## config.mk

```make
export PLATFORM = asap7
export DESIGN_NAME = rps_match_controller
export DESIGN_NICKNAME = d
export VERILOG_FILES = /design/src/rtl/rps_match_controller.sv
export SDC_FILE = /design/constraint.sdc
export NUM_CORES = 1
export LEC_CHECK = 0
export ABC_AREA = 1
export BUFFER_PORTS_ARGS = -buffer_cell BUFx2_ASAP7_75t_R
export CELL_PAD_IN_SITES_DETAIL_PLACEMENT = 1
export CELL_PAD_IN_SITES_GLOBAL_PLACEMENT = 2
export CORE_MARGIN = 1.2
export CORE_UTILIZATION = 30
export CORNER = BC
export DETAILED_ROUTE_END_ITERATION = 8
export HOLD_SLACK_MARGIN = 10.0
export PLACE_DENSITY = 0.76
export SKIP_CTS_REPAIR_TIMING = 1
export SLEW_MARGIN = 20
export SYNTH_ARGS = -nofsm -noshare
export SYNTH_HDL_FRONTEND = slang
export SYNTH_SLANG_ARGS = --single-unit
export TNS_END_PERCENT = 50
```

## constraint.sdc

```tcl
# times in ps, capacitances in fF
create_clock -name clk -period 600 [get_ports clk]
set_input_delay 120 -clock clk [delete_from_list [all_inputs] [get_ports clk]]
set_output_delay 120 -clock clk [all_outputs]
set_load 10 [all_outputs]
```

## src/rtl/rps_match_controller.sv

```systemverilog
// Rock-paper-scissors match controller.
// Collects one move per player over valid/ready, holds the pair on the
// judge inputs for a single JUDGE cycle, then samples the judge result.
// It keeps the score and closes the match on the win target or the round limit.
// Every output is a flop. judge_p1/judge_p2 are the move latches themselves.
module rps_match_controller #(
  parameter int WINS_TO_MATCH = 3,
  parameter int MAX_ROUNDS    = 15,
  parameter int SCORE_W       = 4,
  parameter int ROUND_W       = 4
) (
  input  logic               clk,
  input  logic               rst,
  input  logic               start,
  input  logic               p1_valid,
  input  logic [1:0]         p1_move,
  output logic               p1_ready,
  input  logic               p2_valid,
  input  logic [1:0]         p2_move,
  output logic               p2_ready,
  output logic [1:0]         judge_p1,
  output logic [1:0]         judge_p2,
  input  logic [1:0]         judge_result,
  output logic               round_done,
  output logic [1:0]         round_result,
  output logic [SCORE_W-1:0] p1_score,
  output logic [SCORE_W-1:0] p2_score,
  output logic [ROUND_W-1:0] round_count,
  output logic               match_active,
  output logic               match_done,
  output logic [1:0]         match_winner
);

  typedef enum logic [1:0] {
    S_IDLE    = 2'd0,
    S_COLLECT = 2'd1,
    S_JUDGE   = 2'd2,
    S_DONE    = 2'd3
  } state_e;

  localparam logic [1:0] MV_NONE = 2'b00;
  localparam logic [1:0] RES_P1  = 2'b01;
  localparam logic [1:0] RES_P2  = 2'b10;
  localparam logic [1:0] RES_TIE = 2'b11;

  localparam logic [SCORE_W-1:0] WIN_TGT = SCORE_W'(WINS_TO_MATCH);
  localparam logic [ROUND_W-1:0] RND_TGT = ROUND_W'(MAX_ROUNDS);

  state_e             state_q, state_d;
  logic               p1_ready_q, p1_ready_d;
  logic               p2_ready_q, p2_ready_d;
  logic [1:0]         judge_p1_q, judge_p1_d;
  logic [1:0]         judge_p2_q, judge_p2_d;
  logic               round_done_q, round_done_d;
  logic [1:0]         round_result_q, round_result_d;
  logic [SCORE_W-1:0] p1_score_q, p1_score_d;
  logic [SCORE_W-1:0] p2_score_q, p2_score_d;
  logic [ROUND_W-1:0] round_count_q, round_count_d;
  logic               match_active_q, match_active_d;
  logic               match_done_q, match_done_d;
  logic [1:0]         match_winner_q, match_winner_d;

  logic               p1_acc, p2_acc;
  logic               match_over;

  // Next-state and next-output computation for the whole controller
  always_comb begin
    state_d        = state_q;
    judge_p1_d     = judge_p1_q;
    judge_p2_d     = judge_p2_q;
    round_done_d   = 1'b0;
    round_result_d = round_result_q;
    p1_score_d     = p1_score_q;
    p2_score_d     = p2_score_q;
    round_count_d  = round_count_q;
    match_winner_d = match_winner_q;
    p1_acc         = 1'b0;
    p2_acc         = 1'b0;
    match_over     = 1'b0;

    case (state_q)
      // A new match starts from a clean slate whether coming from IDLE or DONE
      S_IDLE, S_DONE: begin
        if (start) begin
          state_d        = S_COLLECT;
          judge_p1_d     = MV_NONE;
          judge_p2_d     = MV_NONE;
          round_result_d = 2'b00;
          p1_score_d     = '0;
          p2_score_d     = '0;
          round_count_d  = '0;
          match_winner_d = 2'b00;
        end
      end

      S_COLLECT: begin
        // A "none" move is dropped and leaves ready high, so the player can retry
        p1_acc = p1_valid && p1_ready_q && (p1_move != MV_NONE);
        p2_acc = p2_valid && p2_ready_q && (p2_move != MV_NONE);
        if (p1_acc) judge_p1_d = p1_move;
        if (p2_acc) judge_p2_d = p2_move;
        // A held latch is never 00, so a nonzero latch marks that player as held
        if ((judge_p1_d != MV_NONE) && (judge_p2_d != MV_NONE))
          state_d = S_JUDGE;
      end

      S_JUDGE: begin
        // The judge has had the whole cycle to settle on the latched pair
        round_done_d   = 1'b1;
        round_result_d = judge_result;
        round_count_d  = round_count_q + ROUND_W'(1);
        if (judge_result == RES_P1) p1_score_d = p1_score_q + SCORE_W'(1);
        if (judge_result == RES_P2) p2_score_d = p2_score_q + SCORE_W'(1);
        judge_p1_d = MV_NONE;
        judge_p2_d = MV_NONE;

        match_over = (p1_score_d == WIN_TGT) || (p2_score_d == WIN_TGT) ||
                     (round_count_d == RND_TGT);
        if (match_over) begin
          state_d = S_DONE;
          // A player on the win target beats a plain score lead
          if (p1_score_d == WIN_TGT)        match_winner_d = RES_P1;
          else if (p2_score_d == WIN_TGT)   match_winner_d = RES_P2;
          else if (p1_score_d > p2_score_d) match_winner_d = RES_P1;
          else if (p2_score_d > p1_score_d) match_winner_d = RES_P2;
          else                              match_winner_d = RES_TIE;
        end else begin
          state_d = S_COLLECT;
        end
      end

      default: state_d = S_IDLE;
    endcase

    // Outputs follow the state being entered, so they line up with it
    p1_ready_d     = (state_d == S_COLLECT) && (judge_p1_d == MV_NONE);
    p2_ready_d     = (state_d == S_COLLECT) && (judge_p2_d == MV_NONE);
    match_active_d = (state_d == S_COLLECT) || (state_d == S_JUDGE);
    match_done_d   = (state_d == S_DONE);
  end

  // State and registered outputs, with synchronous reset to IDLE
  always_ff @(posedge clk) begin
    if (rst) begin
      state_q        <= S_IDLE;
      p1_ready_q     <= 1'b0;
      p2_ready_q     <= 1'b0;
      judge_p1_q     <= MV_NONE;
      judge_p2_q     <= MV_NONE;
      round_done_q   <= 1'b0;
      round_result_q <= 2'b00;
      p1_score_q     <= '0;
      p2_score_q     <= '0;
      round_count_q  <= '0;
      match_active_q <= 1'b0;
      match_done_q   <= 1'b0;
      match_winner_q <= 2'b00;
    end else begin
      state_q        <= state_d;
      p1_ready_q     <= p1_ready_d;
      p2_ready_q     <= p2_ready_d;
      judge_p1_q     <= judge_p1_d;
      judge_p2_q     <= judge_p2_d;
      round_done_q   <= round_done_d;
      round_result_q <= round_result_d;
      p1_score_q     <= p1_score_d;
      p2_score_q     <= p2_score_d;
      round_count_q  <= round_count_d;
      match_active_q <= match_active_d;
      match_done_q   <= match_done_d;
      match_winner_q <= match_winner_d;
    end
  end

  assign p1_ready     = p1_ready_q;
  assign p2_ready     = p2_ready_q;
  assign judge_p1     = judge_p1_q;
  assign judge_p2     = judge_p2_q;
  assign round_done   = round_done_q;
  assign round_result = round_result_q;
  assign p1_score     = p1_score_q;
  assign p2_score     = p2_score_q;
  assign round_count  = round_count_q;
  assign match_active = match_active_q;
  assign match_done   = match_done_q;
  assign match_winner = match_winner_q;

endmodule
```

# Word-level counts from Yosys, hierarchy flattened
# Cells that the tools add are included.
dict set report totals {
  reg_bits 27
  input_bits 11
  output_inout_bits 25
  word_cells 81
}
dict set report op_classes {
  add_sub_neg 3
  n_lt_le_gt_ge 2
  eq_ne 13
  muxes 29
  reduce_logical 21
}
# op count
set ops {}
lappend ops {{2-bit two-way mux} 14}
lappend ops {{4-bit case mux with 2 select lines} 3}
lappend ops {{4-bit two-way mux} 5}
lappend ops {{2-bit case mux with 3 select lines} 3}
lappend ops {{4-bit by 1-bit adder with 4-bit output, second input constant} 3}
lappend ops {{2-bit equality test, second input constant} 5}
lappend ops {{2-bit nonzero test} 5}
lappend ops {{4-bit by 2-bit equality test with 1-bit output, second input constant} 2}
lappend ops {{4-bit > comparator} 2}
lappend ops {{2-bit case mux with 2 select lines} 2}
lappend ops {{1-bit logical AND} 7}
lappend ops {{2-bit by 1-bit equality test with 1-bit output, second input constant} 3}
lappend ops {{2-bit logical NOT} 3}
lappend ops {{4-bit equality test, second input constant} 1}
lappend ops {{2-bit != test, second input constant} 2}
lappend ops {{1-bit logical OR} 3}
lappend ops {{3-bit AND reduction} 1}
lappend ops {{1-bit two-way mux} 2}
lappend ops {{2-bit AND reduction} 1}
lappend ops {{2-bit OR reduction} 1}

# Logic depth before layout (Yosys ltp)
dict set report depth {
  depth_word 10
  depth_mapped 12
  mapped_depth_nobuf 12
}

# Worst setup path before layout
# Ideal clock, no wire load.
dict set report synth_timing {
  kind {input to register}
  start {input port judge_result[0]}
  end {register p1_ready_q (netlist: p1_ready)}
  setup_time_ps 15.4
  arrival_time_ps 258.3
  t_required_ps 584.6
  setup_slack_ps 326.3
  cell_stages 8
  path_buffers 0
  cell_sequence {INVx4 -> NOR2x2 -> NAND3x1 -> XOR2x2 -> NAND2x2 -> AOI21x1 -> NOR2x2 -> AND4x2}
}
dict set report synth_via {
  elab_chain_cells 10
  word_cells_on_any_way 14
  classes_between {eq/ne (5); mux (6); reduce/logical (3)}
}
# item line
set synth_lines {}
lappend synth_lines {{start, declared} 23} ;# input logic [1:0] judge_result,
lappend synth_lines {{2-bit by 1-bit equality test with 1-bit output / 2-bit equality test (equally long branches)} {112, 113}}
lappend synth_lines {{4-bit two-way mux (on tied branches)} {112, 113}}
lappend synth_lines {{4-bit two-way mux} 81} ;# case (state_q)
lappend synth_lines {{4-bit by 2-bit equality test with 1-bit output} 117} ;# match_over = (p1_score_d == WIN_TGT) || (p2_score_d == WIN_TGT) ||
lappend synth_lines {{1-bit logical OR (*) (2 in series)} 117}
lappend synth_lines {{2-bit two-way mux (*)} 119} ;# if (match_over) begin
lappend synth_lines {{2-bit case mux with 3 select lines (*)} 81}
lappend synth_lines {{2-bit by 1-bit equality test with 1-bit output (*)} 136} ;# p1_ready_d = (state_d == S_COLLECT) && (judge_p1_d == MV_NONE);
lappend synth_lines {{1-bit logical AND (*)} 136}
lappend synth_lines {{end signal, assigned} 160} ;# p1_ready_q <= p1_ready_d;
lappend synth_lines {{end, declared} 50} ;# logic p1_ready_q, p1_ready_d;
# Every way passes the cells marked *; elsewhere a longest branch is shown, timed or not. The select of a mux whose other input is x is not followed.
# A chain may end at the register's enable or synchronous reset.

# Worst setup path after layout
# Ends and elaborated chain as after synthesis.

==> results_dict.tcl <==
set metrics [dict create \
    grt_max_degree 16 \
    nets 234 \
    gp_congestion 0.563 \
    period_share_pct 43.2 \
    synth_seq_cells 27 \
    yosysTopAreaCell "DFFHQNx1" \
    grt_pass1_wl_um 699 \
    crit_chain "BUFx2 > INVx4 > NOR2x2 > NAND3x1 > XOR2x2 > NAND2x2 > AOI21x1 > NOR2x2 > AND4x2" \
    die_x_um 11.1 \
    ir_worst_vdd_uv 1020 \
    grt_pass1_vias 1557 \
    startpoint_type "input pin" \
    outcome "complete, no violations" \
    initial_core_util_pct 31.3 \
    finClkSkew_ps 3.55 \
    r2r_setup_slack_ps 392 \
    path_clk_slew_ps 34 \
    pin_count 36 \
    synth_cell_types 26 \
    yosysWarnings 1 \
    yosysTopAreaCellShare_pct 34.7 \
    cts_buffer_depth 2 \
    numCtsBuffers 3 \
    holdCritStartpoint "round_result[0]" \
    worst_slack_ps 341 \
    rows 31 \
    die_h_um 11.1 \
    hpwlAfterDp_um 353 \
    crit_slowest_cell "XOR2x2" \
    r2r_end "p1_ready" \
    cts.htree.levels 1 \
    grt_overflow_total 0 \
    rsz0062_at_grt "no" \
    mostFrequentLayoutCells "BUFx2 (38), INVx1 (34), DFFHQNx1 (27)" \
    maxCapViolCount 0 \
    crit_fanout 5 \
    finalSetupTns_ps 0 \
    crit_top_cell "NOR2x2" \
    num_antenna_cells 0 \
    die_area_um2 123 \
    hold_end "round_result[0]" \
    async_reset_ff_share_pct 0 \
    layout-drive-gt1-share_pct 34.7 \
    clkLatencyLatePin_ps 38 \
    synthFlopType "DFFHQNx1" \
    antenna_left 0 \
    hold_depth 2 \
    required_ps 630 \
    max_freq_mhz 3860 \
    numClockSinks 27 \
    io_buffers 35 \
    first_pass_iters 2 \
    routed_wl_um 426 \
    p_leak_uw 0.0175 \
    syn_avg_cell_area_um2 0.121 \
    timing.rr.start "p1_score[0]" \
    cp-end-kind "register" \
    grt_use_total_pct 4.36 \
    slew_viol_final 0 \
    finalHoldViolCount 0 \
    syn_nets 198 \
    routedWlPerCell_um 1.50 \
    mostFrequentLayoutCell "BUFx2" \
    via_per_inst 5.64 \
    hp-class "register to register" \
    slowest_delay_ps 29 \
    tightest_slew_ps 75.7 \
    power_density_nw_per_um2 4780 \
    setup-violations-final 0 \
    tritoncts "built" \
    min_period_ps 259 \
    ys_top_cells_by_area "DFFHQNx1 (35%), NOR2x1 (8.5%), INVx1 (6.6%)" \
    post-place-ws_ps 295 \
    drt_iter0_markers 25 \
    synth_cells 187 \
    path_class "input pin to register" \
    seq_area_frac_synth_pct 34.7 \
    drc 0 \
    coreArea_um2 72.3 \
    maxSlewHeadroom_pct 76.3 \
    worstRegToRegCells 7 \
    num_vias 1602 \
    area_growth_pct 20.0 \
    syn_area_um2 22.7 \
    root_buffer "BUFx2" \
    arrival_ps 289 \
]
## final cells by class
cell class                 count  area, um2
multi-input combinational    116       12.6
timing repair buffer          35       2.55
clock buffer                   4      0.452
tap                           62       1.81
fill                         479       45.1
sequential                    27       7.87
inverter                      40       1.87
## where the power goes
| group | internal, uW | leakage [uW] | switching (uW) |
|---|---|---|---|
| logic | 7.24 | 0.0128 | 13.4 |
| clock network | 18.3 | 0.000359 | 21.3 |
| registers | 68.8 | 0.00442 | 0.766 |
| total | 94.4 | 0.0175 | 35.5 |
## critical path: cells and delay by family
family / cells / cell delay [ps]
xor gates and xnor gates: 1 / 29
buffers and inverters: 2 / 25
AOI/OAI and AO/OA: 1 / 24
and+or+nand+nor: 5 / 88
## logic make-up after synthesis
kind of cell / after synthesis / synth area share, %
flip-flops: 27 / 34.7
adder cells (fa/ha/maj): 1 / 0.579
XOR/XNOR: 11 / 7.92
AO/OA/AOI/OAI: 43 / 20.8
buffers and inverters: 44 / 9.52
AND/OR/NAND/NOR: 61 / 26.4
## sequential cells by signal (all words and copies together), names as in the netlist
name and flops:
p1_score 4, state_q 2, judge_p1 2, round_count 4, round_result 2, p1_ready 1
judge_p2 2, p2_ready 1, match_done 1, match_active 1, p2_score 4, round_done 1
match_winner 2
## cells in the mapped netlist, types with 3 or more instances
library cell,number
INVx1,34
DFFHQNx1,27
NOR2x1,22
NAND2x1,13
AO32x1,10
AO21x1,9
XOR2x2,9
AND2x2,7
AND3x1,7
AOI21x1,7
OAI21x1,7
OA21x2,6
INVx2,5
BUFx2,4
NOR2x2,4
NAND3x1,3
## metal layers
layer / wire [um] / global-route usage [%]
M3: 190 / 7.93
M2: 186 / 10.0
M5: 31 / 2.40
M4: 18 / 1.01
M6: 0 / 0
M7: 0 / 0
## stage by stage
stage	cells	util (%)	hold slack [ps]	area (um2)	power, uW
after floorplan	187	-	45.9	22.7	88.7
after detailed placement	280	37.0	46.3	26.7	93.1
after global placement	280	37.0	46.0	26.7	93.1
final	284	37.6	47.8	27.2	130
after global routing	284	37.6	50.3	27.2	134
after CTS	284	37.6	47.8	27.2	131
## worst max path at each step
stage	start	to	slack, ps	cells past startpoint
2_1_floorplan	judge_result[0]	p1_ready	326	8
3_3_place_gp	judge_result[0]	p1_ready	298	9
3_5_place_dp	judge_result[0]	p1_ready	295	9
4_1_cts	judge_result[0]	p1_ready	341	9
5_1_grt	judge_result[0]	p1_ready	336	9
6_report	judge_result[0]	p1_ready	341	9
Note: power is estimated with default switching activity, not from simulation.
